`src/rtl/pipeline_ctrl.sv`:
```
// pipeline_ctrl: hazard and stall controller for the 5-stage pipeline.
// Generates the enables and flushes for the PC, IF/ID, ID/EX, EX/MEM and MEM/WB
// latches from the load-use, memory-wait, redirect, icache-miss and halt conditions.
// Optional build macro PIPE_PERF_EN adds 32-bit cycle/stall/flush counters.
module pipeline_ctrl #(
  parameter int REGW = 5
) (
  input  logic            CLK,
  input  logic            nRST,
  input  logic            ihit,
  input  logic            dhit,
  input  logic            mem_dreq,
  input  logic [REGW-1:0] id_rs,
  input  logic [REGW-1:0] id_rt,
  input  logic            ex_DRen,
  input  logic [REGW-1:0] ex_Rt,
  input  logic            ex_redirect,
  input  logic            mem_halt,
  output logic            pc_en,
  output logic            ifid_en,
  output logic            ifid_flush,
  output logic            idex_en,
  output logic            idex_flush,
  output logic            exmem_en,
  output logic            memwb_en,
  output logic            halted
`ifdef PIPE_PERF_EN
  ,
  output logic [31:0]     perf_cycles,
  output logic [31:0]     perf_stalls,
  output logic [31:0]     perf_flushes
`endif
);

  typedef enum logic [1:0] {
    RUN     = 2'd0,
    DISCARD = 2'd1,
    HALTED  = 2'd2
  } state_t;

  state_t state;
  state_t state_next;

  logic mstall;
  logic luse;

  // Memory stall freezes everything; load-use needs the loaded register read in ID.
  // Register 0 is hardwired, so it never creates a hazard.
  assign mstall = mem_dreq & ~dhit;
  assign luse   = ex_DRen & (ex_Rt != '0) & ((ex_Rt == id_rs) | (ex_Rt == id_rt));

  // State register; reset abandons any pending discard and returns to RUN.
  always_ff @(posedge CLK or negedge nRST) begin
    if (!nRST) begin
      state <= RUN;
    end else begin
      state <= state_next;
    end
  end

  // Next-state and output decode; all outputs stay 0 while reset is held.
  always_comb begin
    state_next = state;
    pc_en      = 1'b0;
    ifid_en    = 1'b0;
    ifid_flush = 1'b0;
    idex_en    = 1'b0;
    idex_flush = 1'b0;
    exmem_en   = 1'b0;
    memwb_en   = 1'b0;
    halted     = 1'b0;
    if (!nRST) begin
      state_next = RUN;
    end else begin
      case (state)
        RUN: begin
          if (mem_halt) begin
            memwb_en   = 1'b1;
            state_next = HALTED;
          end else if (mstall) begin
            state_next = RUN;
          end else if (ex_redirect) begin
            pc_en      = 1'b1;
            ifid_en    = 1'b1;
            ifid_flush = 1'b1;
            idex_en    = 1'b1;
            idex_flush = 1'b1;
            exmem_en   = 1'b1;
            memwb_en   = 1'b1;
            if (!ihit) begin
              state_next = DISCARD;
            end
          end else if (luse) begin
            idex_en    = 1'b1;
            idex_flush = 1'b1;
            exmem_en   = 1'b1;
            memwb_en   = 1'b1;
          end else if (!ihit) begin
            ifid_en    = 1'b1;
            ifid_flush = 1'b1;
            idex_en    = 1'b1;
            exmem_en   = 1'b1;
            memwb_en   = 1'b1;
          end else begin
            pc_en      = 1'b1;
            ifid_en    = 1'b1;
            idex_en    = 1'b1;
            exmem_en   = 1'b1;
            memwb_en   = 1'b1;
          end
        end
        DISCARD: begin
          if (mem_halt) begin
            memwb_en   = 1'b1;
            state_next = HALTED;
          end else if (mstall) begin
            state_next = DISCARD;
          end else begin
            // Wrong-path fetch: bubble IF/ID whether or not the word arrived.
            ifid_en    = 1'b1;
            ifid_flush = 1'b1;
            idex_en    = 1'b1;
            exmem_en   = 1'b1;
            memwb_en   = 1'b1;
            if (ihit) begin
              state_next = RUN;
            end
          end
        end
        HALTED: begin
          halted     = 1'b1;
          state_next = HALTED;
        end
        default: begin
          state_next = RUN;
        end
      endcase
    end
  end

`ifdef PIPE_PERF_EN
  logic flush_event;

  // A flush is a redirect acted on in RUN or an icache word dropped in DISCARD.
  assign flush_event = ~mem_halt & ~mstall &
                       (((state == RUN) & ex_redirect) | ((state == DISCARD) & ihit));

  // Free-running performance counters, wrapping naturally at 2^32.
  always_ff @(posedge CLK or negedge nRST) begin
    if (!nRST) begin
      perf_cycles  <= '0;
      perf_stalls  <= '0;
      perf_flushes <= '0;
    end else begin
      if (state != HALTED) begin
        perf_cycles <= perf_cycles + 32'd1;
      end
      if ((state != HALTED) && !pc_en) begin
        perf_stalls <= perf_stalls + 32'd1;
      end
      if (flush_event) begin
        perf_flushes <= perf_flushes + 32'd1;
      end
    end
  end
`endif

endmodule

```
`config.mk`:
```
export PLATFORM = asap7
export DESIGN_NAME = pipeline_ctrl
export DESIGN_NICKNAME = d
export VERILOG_FILES = /design/src/rtl/pipeline_ctrl.sv
export SDC_FILE = /design/constraint.sdc
export NUM_CORES = 1
export LEC_CHECK = 0
export BUFFER_PORTS_ARGS = -buffer_cell BUFx4_ASAP7_75t_R
export CAP_MARGIN = 20
export CORE_AREA = 2 2 6.1 6.3
export CORNER = BC
export CTS_CLUSTER_DIAMETER = 20
export DETAILED_ROUTE_END_ITERATION = 8
export DIE_AREA = 0 0 8.1 8.3
export PLACE_DENSITY = 0.67
export SYNTH_ARGS = -nofsm -noshare
export SYNTH_HDL_FRONTEND = slang
export SYNTH_SLANG_ARGS = --single-unit
```
`constraint.sdc`:
```
# times in ps, capacitances in fF
create_clock -name CLK -period 340 [get_ports CLK]
set_input_delay 34 -clock CLK [delete_from_list [all_inputs] [get_ports CLK]]
set_output_delay 34 -clock CLK [all_outputs]
set_load 3 [all_outputs]
```
==> results of run 1 <==
[metal layers]
| layer | GRT usage | up-vias | part of all wire |
|---|---|---|---|
| M4 | 0.0258 | 19 | 0.13 |
| M3 | 0.0492 | 36 | 0.41 |
| M5 | 0.0224 | 0 | 0.11 |
| M6 | 0 | 0 | 0 |
| M7 | 0 | - | 0 |
| M1 | - | 219 | - |
| M2 | 0.0461 | 239 | 0.34 |
[cells by family after synthesis]
| logic type | count (synthesis) |
|---|---|
| XOR/XNOR | 10 |
| other | 1 |
| AO/OA/AOI/OAI | 14 |
| flip-flops | 2 |
| AND/OR/NAND/NOR | 11 |
| buffers and inverters | 7 |
[synth_stat cells]
| cell type | count | area (sq um) |
|---|---|---|
| BUFx2 | 1 | 0.0729 |
| INVx1 | 5 | 0.219 |
| NAND2x1 | 2 | 0.175 |
| AOI21x1 | 2 | 0.233 |
| DFFASRHQNx1 | 2 | 0.758 |
| AND3x1 | 1 | 0.0875 |
| AND2x2 | 4 | 0.350 |
| AND5x1 | 2 | 0.233 |
| AO22x1 | 1 | 0.131 |
| AO21x1 | 1 | 0.0875 |
| OA21x2 | 5 | 0.510 |
| TIEHIx1 | 1 | 0.0437 |
| XNOR2x2 | 10 | 1.60 |
| OR2x2 | 1 | 0.0875 |
| OA211x2 | 3 | 0.350 |
| OAI21x1 | 1 | 0.117 |
| BUFx3 | 1 | 0.0875 |
| AOI211x1 | 1 | 0.175 |
| OR4x1 | 1 | 0.102 |
[layout make-up]
| class | instances | area (sq um) | area share |
|---|---|---|---|
| multi-input cells | 35 | 4.24 | 0.448 |
| repair buffers | 30 | 3.06 | 0.324 |
| tie cells | 2 | 0.0875 | 0.00924 |
| clock buffers | 3 | 0.219 | 0.0231 |
| well taps | 30 | 0.875 | 0.0924 |
| inverters | 5 | 0.219 | 0.0231 |
| flip-flops and latches | 2 | 0.758 | 0.0801 |
[worst max-delay path by stage]
| stage | startpoint | to | slack (ps) | cells past startpoint |
|---|---|---|---|---|
| after floorplan | state[1] | pc_en | 170 | 5 |
| after global placement | ex_Rt[2] | pc_en | 148 | 6 |
| after detailed placement | ex_Rt[3] | pc_en | 147 | 6 |
| after CTS | state[1] | pc_en | 133 | 5 |
| after global routing | state[1] | pc_en | 128 | 5 |
| final | state[1] | pc_en | 133 | 5 |
[worst max-delay path, stage by stage (launching register included)]
cell and delay, ps:
DFFASRHQNx1 44, AND2x2 21, OA211x2 32, NAND2x1 15
AOI211x1 11, BUFx4 23
[per-stage QoR]
stage / hold slack [ps] / cells / power, mW / util / setup WS (ps)
6_report: 6.63 / 107 / 0.0570 / 0.585 / 133
5_1_grt: 5.92 / 107 / 0.0592 / 0.585 / 128
2_1_floorplan: 17.1 / 46 / 0.0260 / - / 170
3_5_place_dp: 32.3 / 104 / 0.0409 / 0.571 / 147
3_3_place_gp: 32.1 / 104 / 0.0409 / 0.571 / 148
4_1_cts: 6.33 / 107 / 0.0575 / 0.585 / 133
[power by group through the flow]
stage / clock, mW / combinational, mW / sequential [mW]
2_1_floorplan: 0 / 0.0187 / 0.00734
3_3_place_gp: 0 / 0.0335 / 0.00744
3_5_place_dp: 0 / 0.0334 / 0.00744
4_1_cts: 0.0166 / 0.0335 / 0.00738
5_1_grt: 0.0173 / 0.0345 / 0.00742
6_report: 0.0164 / 0.0333 / 0.00738
==> results.md, run 1 <==
- Resized cells post-CTS: 0
- Top Ports: 31
- Leak pwr: just over 6 nW
- Actual slew at the worst max-slew pin: ~44 ps
- Cell Rows: 15
- Status: complete, no violations
- Die Span Y: between 8 and 9 microns
- Die area: 67.2 sq um
- Power per cell area: 6020 nW/um^2
- Synthesized area: about 5.4 sq um
- Clock Latency Late Sink: between 20 and 25 ps
- Setup CP Type: reg -> out
- Setup Buffers After CTS: 0
- Placed Area: 9.24 sq um
- Final ANT Viol Nets: 0
- Synthesized area per cell: ~0.12 sq um
- Regs by FF count: state (2)
- Library cells used by synthesis: 19
- Setup Skew: around 0.77 ps
- GRT Total Usage: 0.0286
- HP Class: in -> async
- # diodes: 0
- Clock Path Buffers: 2
- Fin nets: slightly above 100
- Final setup fails: 0
- Inserted Clock Buffers: 3
- Clk root buf: BUFx2
- Final min period: ~210 ps
- Power share of the sequential group: 0.129
- Seq/Total Area, Yosys: 0.140
- First-pass GRT wire length: 240 microns
- Critical Path RT: 306 ps
- M4 WL post-DR: 20 microns
- Die width: ~8.1 microns
- Post-synthesis register bit count: 2
- Final instance area: ~9.5 sq um
- H-Tree Depth: 1
- Max reg flops: 2
- Sw frac: 0.294
- WL final: 152 microns
- CTS tree: built
- Slew HR: 0.862
- Internal: around 0.04 mW
- RSZ-0062 raised after global routing: no
- Logic pwr share: 0.583
- Largest Register: state
- Reg2reg end: state[0]
- Drt first-iter violations: 0
- Max-cap violations: 0
- Total number of vias: 513
- Adder-Cell Fraction of Synth Area: 0
- Max-slew violations: 0
- Fin crit share: 0.608
- Largest family of logic cells by synthesized area: compound AO/OA/AOI/OAI gates
- # hold bufs at CTS: 0
- Syn Inst Count: 45
- DR WL M3: 62 microns
- Post-DP HPWL: 145 microns
- Wire length per cell: 1.42 microns
- Core ar.: between 15 and 20 sq um
- Starting Density: 0.335
- Crit path max fanout: 5
- Largest net degree at the start of global routing: 7
- Sum Neg Setup Slack: 0 ps
- Worst r2r src: state[1]
- CP endpoint kind: primary output
- Pre-antenna DRT Iters: 1
- Final Hold Fails: 0
- # fillers: 88
- Gpl congestion: 0.485
- Vias per Instance: approximately 4.8
- Total grt overflow: 0
- Vias in the first global route: 516
- Arr. time, crit path: roughly 170 ps
- M2 Wirelength: roughly 50 microns
- Compound-Gate Fraction of Synth Area: 0.296
- R2R cell count: 4
- Simple-gate share of the synthesized area: 0.191
- Clk pwr share: 0.287
- CTS Sinks: 2
- PortBufs: 30
- Yosys warns: 1
- VDD IR max: about 1.5 mV
- Share of cells above drive strength 1: 0.727
- Critical Path Source Type: flop
- Worst R2R Setup Slack: about 210 ps
- DRC: 0
- Max Clk Rate: 4.84 GHz
- Psw: between 0.015 and 0.02 mW
- CTS clk-pin slew, worst paths: roughly 5.5 ps
- Synth-to-layout area growth: 74.5%
- Commonest non-fill, non-tap cell in the layout: BUFx4
- Xor and xnor fraction of the mapped netlist area: 0.296
- Commonest non-fill, non-tap cells in the layout: BUFx4, XNOR2x2, INVx1, OA21x2, AND2x2
(Power assumes the default switching activity.)
==> run 2: changes to the inputs <==
- ABC_AREA: not set -> 1
- PLACE_DENSITY: 0.67 -> 0.73
- clock period: 340 -> 200 ps (I/O delays scaled with it)
==> run 2 against run 1 <==
Register-to-register slack worse by 150 ps; sequential power rose by 130%; combinational power rose by 110%; non-clock buffer count rose by 1; setup slack got worse by 120 ps; flip-flop and latch count unchanged; global-route usage rose by 0.18 points; sequential share of layout area shrank 0.85 points; via count grew 5.3%; area after synthesis grew 19%; critical path depth stayed put; critical endpoint is now ifid_flush; highest routed layer unchanged.
==> results.md, run 2 <==
- Status: complete, no violations
- # diodes: 0
- Arr. time, crit path: between 150 and 200 ps
- Clk root buf: BUFx2
- Total grt overflow: 0
- Max reg flops: 2
- Max-slew violations: 0
- CP endpoint kind: primary output
- Critical Path RT: between 150 and 200 ps
- Final setup margin: approximately 9.8 ps
- Total number of vias: 540
- Gpl congestion: between 0.4 and 0.5
- CTS tree: built
- Setup Skew: about 0.66 ps
- Regs by FF count: state (2)
- Commonest non-fill, non-tap cell in the layout: BUFx4
- Placed Area: around 10 sq um
- Share of cells above drive strength 1: 0.500
- Wire length per cell: ~1.4 microns
- Adder-Cell Fraction of Synth Area: 0
- Synth-to-layout area growth: 63.5%
- Vias in the first global route: about 570
- VDD IR max: around 3.3 mV
- Sum Neg Setup Slack: 0 ps
- Die area: approximately 67 sq um
- Library cells used by synthesis: 24
- Largest Register: state
- Crit path max fanout: 6
- Fin crit share: 0.951
- Reg2reg end: state[0]
- Crit path largest cell delay: between 50 and 60 ps
- Cell Rows: 15
- Ys async rst share: 1.00
- Die Span Y: 8.30 microns
- Vias per Instance: around 4.6
- Internal: around 0.07 mW
- Simple-gate share of the synthesized area: 0.363
- Starting Density: 0.400
- Max Clk Rate: around 5.3 GHz
- Leak pwr: roughly 6.8 nW
- Main synth FF type: DFFASRHQNx1
- Final setup fails: 0
- Actual slew at the worst max-slew pin: around 43 ps
- Clock Latency Late Sink: about 24 ps
- GR Util M4: 0.0240
- Crit-path cells: AND2x2 -> AND3x1 -> OAI21x1 -> NOR2x2 -> BUFx4
- Commonest non-fill, non-tap cells in the layout: BUFx4, XNOR2x1, NAND2x1
- Fin nets: ~110
- Worst Path Buf+Inv: 1
- Synthesized area: between 6 and 7 sq um
- GRT M3 Usage: 0.0506
- Setup CP Type: reg -> out
- Max-cap violations: 0
- Sw frac: 0.370
- H-Tree Depth: 1
- First-pass GRT wire length: 262 microns
- Largest net degree at the start of global routing: 7
- Top post-synthesis cells by count: XNOR2x1, NAND2x1, INVx1, OAI21x1
- Largest delay share family, worst path: simple AND/OR/NAND/NOR gates
- HP Class: in -> async
- Post-DP HPWL: 156 microns
- Largest family of logic cells by synthesized area: simple AND/OR/NAND/NOR gates
- Worst R2R Setup Slack: between 60 and 70 ps
- Crit-path slowest cell: DFFASRHQNx1
- Worst r2r src: state[0]
- PortBufs: 30
- RSZ-0062 raised after global routing: no
- Final core utilization: 0.654
- Inserted Clock Buffers: 3
- Clk pwr share: 0.243
- Final ANT Viol Nets: 0
- Xor and xnor fraction of the mapped netlist area: 0.268
- DRC: 0
- Top Ports: 31
- Logic pwr share: 0.607
- Power share of the sequential group: 0.150
- Seq/Total Area, Yosys: 0.117
- GRT Max-Usage Layer: M2
- WL final: around 160 microns
- Post-synth top area share: 0.243
- # fillers: roughly 100
- Final min period: roughly 190 ps
- Psw: approximately 0.042 mW
- Yosys top cell by area: XNOR2x1
- Die width: roughly 8.1 microns
- M2 Resource Use GR: 0.0519
- CTS clk-pin slew, worst paths: between 5 and 6 ps
- Core ar.: around 16 sq um
- Pre-antenna DRT Iters: 2
- Slew HR: 0.867
- R2R cell count: 4
- Drt first-iter violations: 13
- Final instance area: ~11 sq um
- Dpl ws: approximately 35 ps
- Total power: around 0.11 mW
- Synthesized area per cell: 0.118 sq um
- Most common cell in the netlist: XNOR2x1
- Synth top area cells: XNOR2x1, DFFASRHQNx1, NAND2x1
- Syn Inst Count: between 50 and 60
- Final Hold Fails: 0
- Yosys warns: 1
- Clock Path Buffers: 2
- GRT Total Usage: 0.0304
- Resized cells post-CTS: 0
- CTS Sinks: 2
- Post-synthesis register bit count: 2
- Compound-Gate Fraction of Synth Area: 0.171
- Critical Path Source Type: flop
- Power per cell area: about 11000 nW/um^2
[run 2: changes by cell type in the layout (fill, tap and decap cells not counted), moves of 2 or more]
cell / previous run / this run
AND4x1: 0 / 2
NOR2x1: 0 / 2
OA211x2: 3 / 0
OA21x2: 5 / 2
OAI21x1: 1 / 4
AND3x1: 1 / 3
XNOR2x1: 0 / 9
XNOR2x2: 10 / 0
NAND2x1: 2 / 7
AND2x2: 4 / 2
[run 2: logic make-up (layout without fill, tap and decap cells)]
| group | after synthesis | count (layout) |
|---|---|---|
| flops | 2 | 2 |
| simple gates | 23 | 23 |
| other cells | 1 | 2 |
| xor+xnor | 10 | 10 |
| buf+inv | 9 | 41 |
| compound gates | 10 | 10 |
[run 2: metal layers]
layer / up-vias / wire [microns]
M7: - / 0
M1: 225 / -
M2: 259 / 52
M6: 0 / 0
M4: 18 / 22
M3: 38 / 64
M5: 0 / 20
[run 2: how the worst max path moves through the flow]
stage / slack, ps / start / cells past startpoint / end
after floorplan: 49 / state[1] / 5 / idex_flush
after global placement: 37 / state[1] / 5 / ifid_flush
after detailed placement: 35 / state[1] / 5 / ifid_flush
after CTS: 9 / state[1] / 5 / ifid_flush
after global routing: 3 / state[1] / 5 / pc_en
final: 10 / state[1] / 5 / ifid_flush
[run 2: what timing repair did]
action / in CTS / in global routing
hold buffers: 1 / 0
hold endpoints to repair: 2 / 0
setup buffers: 0 / 0
[run 2: layout make-up]
cell class | instances | area (sq um) | share of cell area
clock buffer | 3 | 0.219 | 0.0207
inverter | 7 | 0.321 | 0.0303
multi-input combinational | 43 | 5.19 | 0.490
sequential | 2 | 0.758 | 0.0716
tap | 30 | 0.875 | 0.0826
tie | 2 | 0.0875 | 0.00826
timing repair buffer | 31 | 3.13 | 0.296
[run 2: worst register-to-register path, delay by kind of cell (launching register included)]
kind	cells	stage delay, ps
compound gates	2	18
buf+inv	1	16
flops	1	54
simple gates	1	29
[run 2: per-stage QoR]
step | std cells | hold WS (ps)
after floorplan | 56 | 3.10
after global placement | 114 | 20.9
after detailed placement | 114 | 20.9
after CTS | 118 | 5.74
after global routing | 118 | 4.94
final | 118 | 5.92
[run 2: power groups by stage]
stage / clock network, mW / registers [mW] / logic (mW)
2_1_floorplan: 0 / 0.0167 / 0.0402
3_3_place_gp: 0 / 0.0171 / 0.0686
3_5_place_dp: 0 / 0.0172 / 0.0689
4_1_cts: 0.0279 / 0.0171 / 0.0695
5_1_grt: 0.0291 / 0.0173 / 0.0718
6_report: 0.0275 / 0.0170 / 0.0687
==> run 3: changes to the inputs <==
- CORE_AREA: 2 2 6.1 6.3 -> not set
- CORE_MARGIN: not set -> 1
- CORE_UTILIZATION: not set -> 39
- DIE_AREA: 0 0 8.1 8.3 -> not set
- PLACE_DENSITY: 0.73 -> 0.75
- clock period: 200 -> 150 ps (I/O delays scaled with it)
==> run 3 against run 2 <==
The flow now finishes with violations (setup timing); register-to-register slack worse by 53 ps; setup slack worse by 18 ps; global-route usage is 2.5 points higher; wire length is 9.9% lower; final cell count increased by 1.7%; die area fell by 45%; critical path type unchanged.
==> results.md, run 3 (synthesis results as in run 2) <==
- Status: finished, violations left
- Failing checks: setup timing
- Max-slew violations: 0
- Largest net degree at the start of global routing: 6
- # hold bufs at CTS: 0
- Sequential Area: ~0.76 sq um
- Multi-input combinational cell area: approximately 5.4 sq um
- Synth-to-layout area growth: 73.0%
- HP Class: in -> async
- CTS Sinks: 2
- Total power: 0.162 mW
- CTS clk-pin slew, worst paths: about 5.5 ps
- RSZ-0062 raised after global routing: yes
- Max-cap violations: 0
- Share of cells above drive strength 1: 0.543
- DR WL M3: approximately 63 microns
- Clock Path Buffers: 2
- Slew HR: 0.913
- WL final: about 150 microns
- Vias in the first global route: 638
- Crit path max fanout: 4
- PortBufs: 30
- M4 WL post-DR: ~16 microns
- CP endpoint kind: primary output
- Top Ports: 31
- Clock Latency Late Sink: around 24 ps
- VDD IR max: between 5 and 6 mV
- M2 Wirelength: ~50 microns
- Commonest non-fill, non-tap cells in the layout: BUFx4, XNOR2x1, INVx1, NAND2x1, BUFx3
- Die width: between 6 and 7 microns
- Final ANT Viol Nets: 0
- Pre-antenna DRT Iters: 2
- Worst R2R Setup Slack: around 16 ps
- Leak pwr: ~7.6 nW
- Final setup fails: 4
- Power per cell area: ~14000 nW/um^2
- GRT Total Usage: 0.0558
- Fin crit share: 1.06
- DR top layer: M5
- # fillers: slightly below 100
- Clk root buf: BUFx2
- CTS tree: built
- Gpl congestion: 0.481
- Critical Path Source Type: flop
- Largest Register: state
- Vias per Instance: between 4 and 5
- Arr. time, crit path: 143 ps
- Final min period: 158 ps
- Final setup margin: -8.33 ps
- Total number of vias: roughly 540
- Commonest non-fill, non-tap cell in the layout: BUFx4
- Actual slew at the worst max-slew pin: 28.0 ps
- Critical Path RT: 135 ps
- Max reg flops: 2
- Post-DP HPWL: 130 microns
- Wire length per cell: between 1 and 1.5 microns
- First-pass GRT wire length: ~260 microns
- Drt first-iter violations: 1
- # diodes: 0
- Max Clk Rate: approximately 6.3 GHz
- Final Hold Fails: 0
- Total grt overflow: 0
- H-Tree Depth: 1
- Inserted Clock Buffers: 3
- Regs by FF count: state (2)
- Worst hold slack: 1.22 ps
- Dpl ws: -1.28 ps
- Cell Rows: 14
- Setup Skew: 0.756 ps
- Fin nets: 117
- Setup CP Type: reg -> out
- R2R cell count: 5
- DRC: 0
- Die area: approximately 37 sq um
- Core ar.: ~15 sq um
- Starting Density: 0.429
- Die Span Y: 6.07 microns
==> run 3: per-layer routing <==
metal  up-vias  GRT usage
M1         236          -
M2         251      0.105
M3          37      0.107
M4          19     0.0319
M5           0     0.0316
M6           0          0
M7           -          0
==> run 3: cell type report <==
class | instances | share of cell area
tap | 28 | 0.0729
tie | 2 | 0.00781
clock buffer | 3 | 0.0195
inverter | 7 | 0.0286
sequential | 2 | 0.0677
timing repair buffer | 35 | 0.324
multi-input combinational | 43 | 0.479
==> run 3: what timing repair did <==
| action | 4_1_cts | 5_1_grt |
|---|---|---|
| gates resized for setup | 9 | 1 |
| hold endpoints to repair | 0 | 0 |
| endpoints found under the setup margin | 6 | 5 |
| setup buffers | 2 | 0 |
| pin swaps | 2 | 2 |
==> run 3: worst paths after layout <==
path                           from    endpoint
hold reg to reg            state[1]    state[1]
max in group asynchronous      nRST    state[1]
hold / removal                 nRST    state[0]
setup reg to reg           state[0]    state[0]
setup / recovery           state[1]  ifid_flush
min in group CLK           mem_halt    state[1]
==> run 3: through the flow <==
stage               cell area [sq um]  TNS [ps]   util  std cells
floorplan                        6.52         0      -         56
global placement                 10.5    -0.171  0.695        115
detailed placement               10.5     -2.11  0.695        115
CTS                              11.2     -29.2  0.740        120
global route                     11.2     -43.9  0.741        120
finish                           11.2     -25.8  0.741        120
==> run 3: critical path, stage by stage, from the launching register on <==
cell         delay [ps]
DFFASRHQNx1          40
AND2x2               18
AND3x4               22
OAI21x1              15
NOR2x2               10
BUFx6f               13
==> run 3: where the power goes <==
group | internal (mW) | switching [mW] | total (mW)
Combinational | 0.0579 | 0.0469 | 0.105
Clock | 0.0261 | 0.0110 | 0.0370
Sequential | 0.0181 | 0.00162 | 0.0198
Total | 0.102 | 0.0595 | 0.162
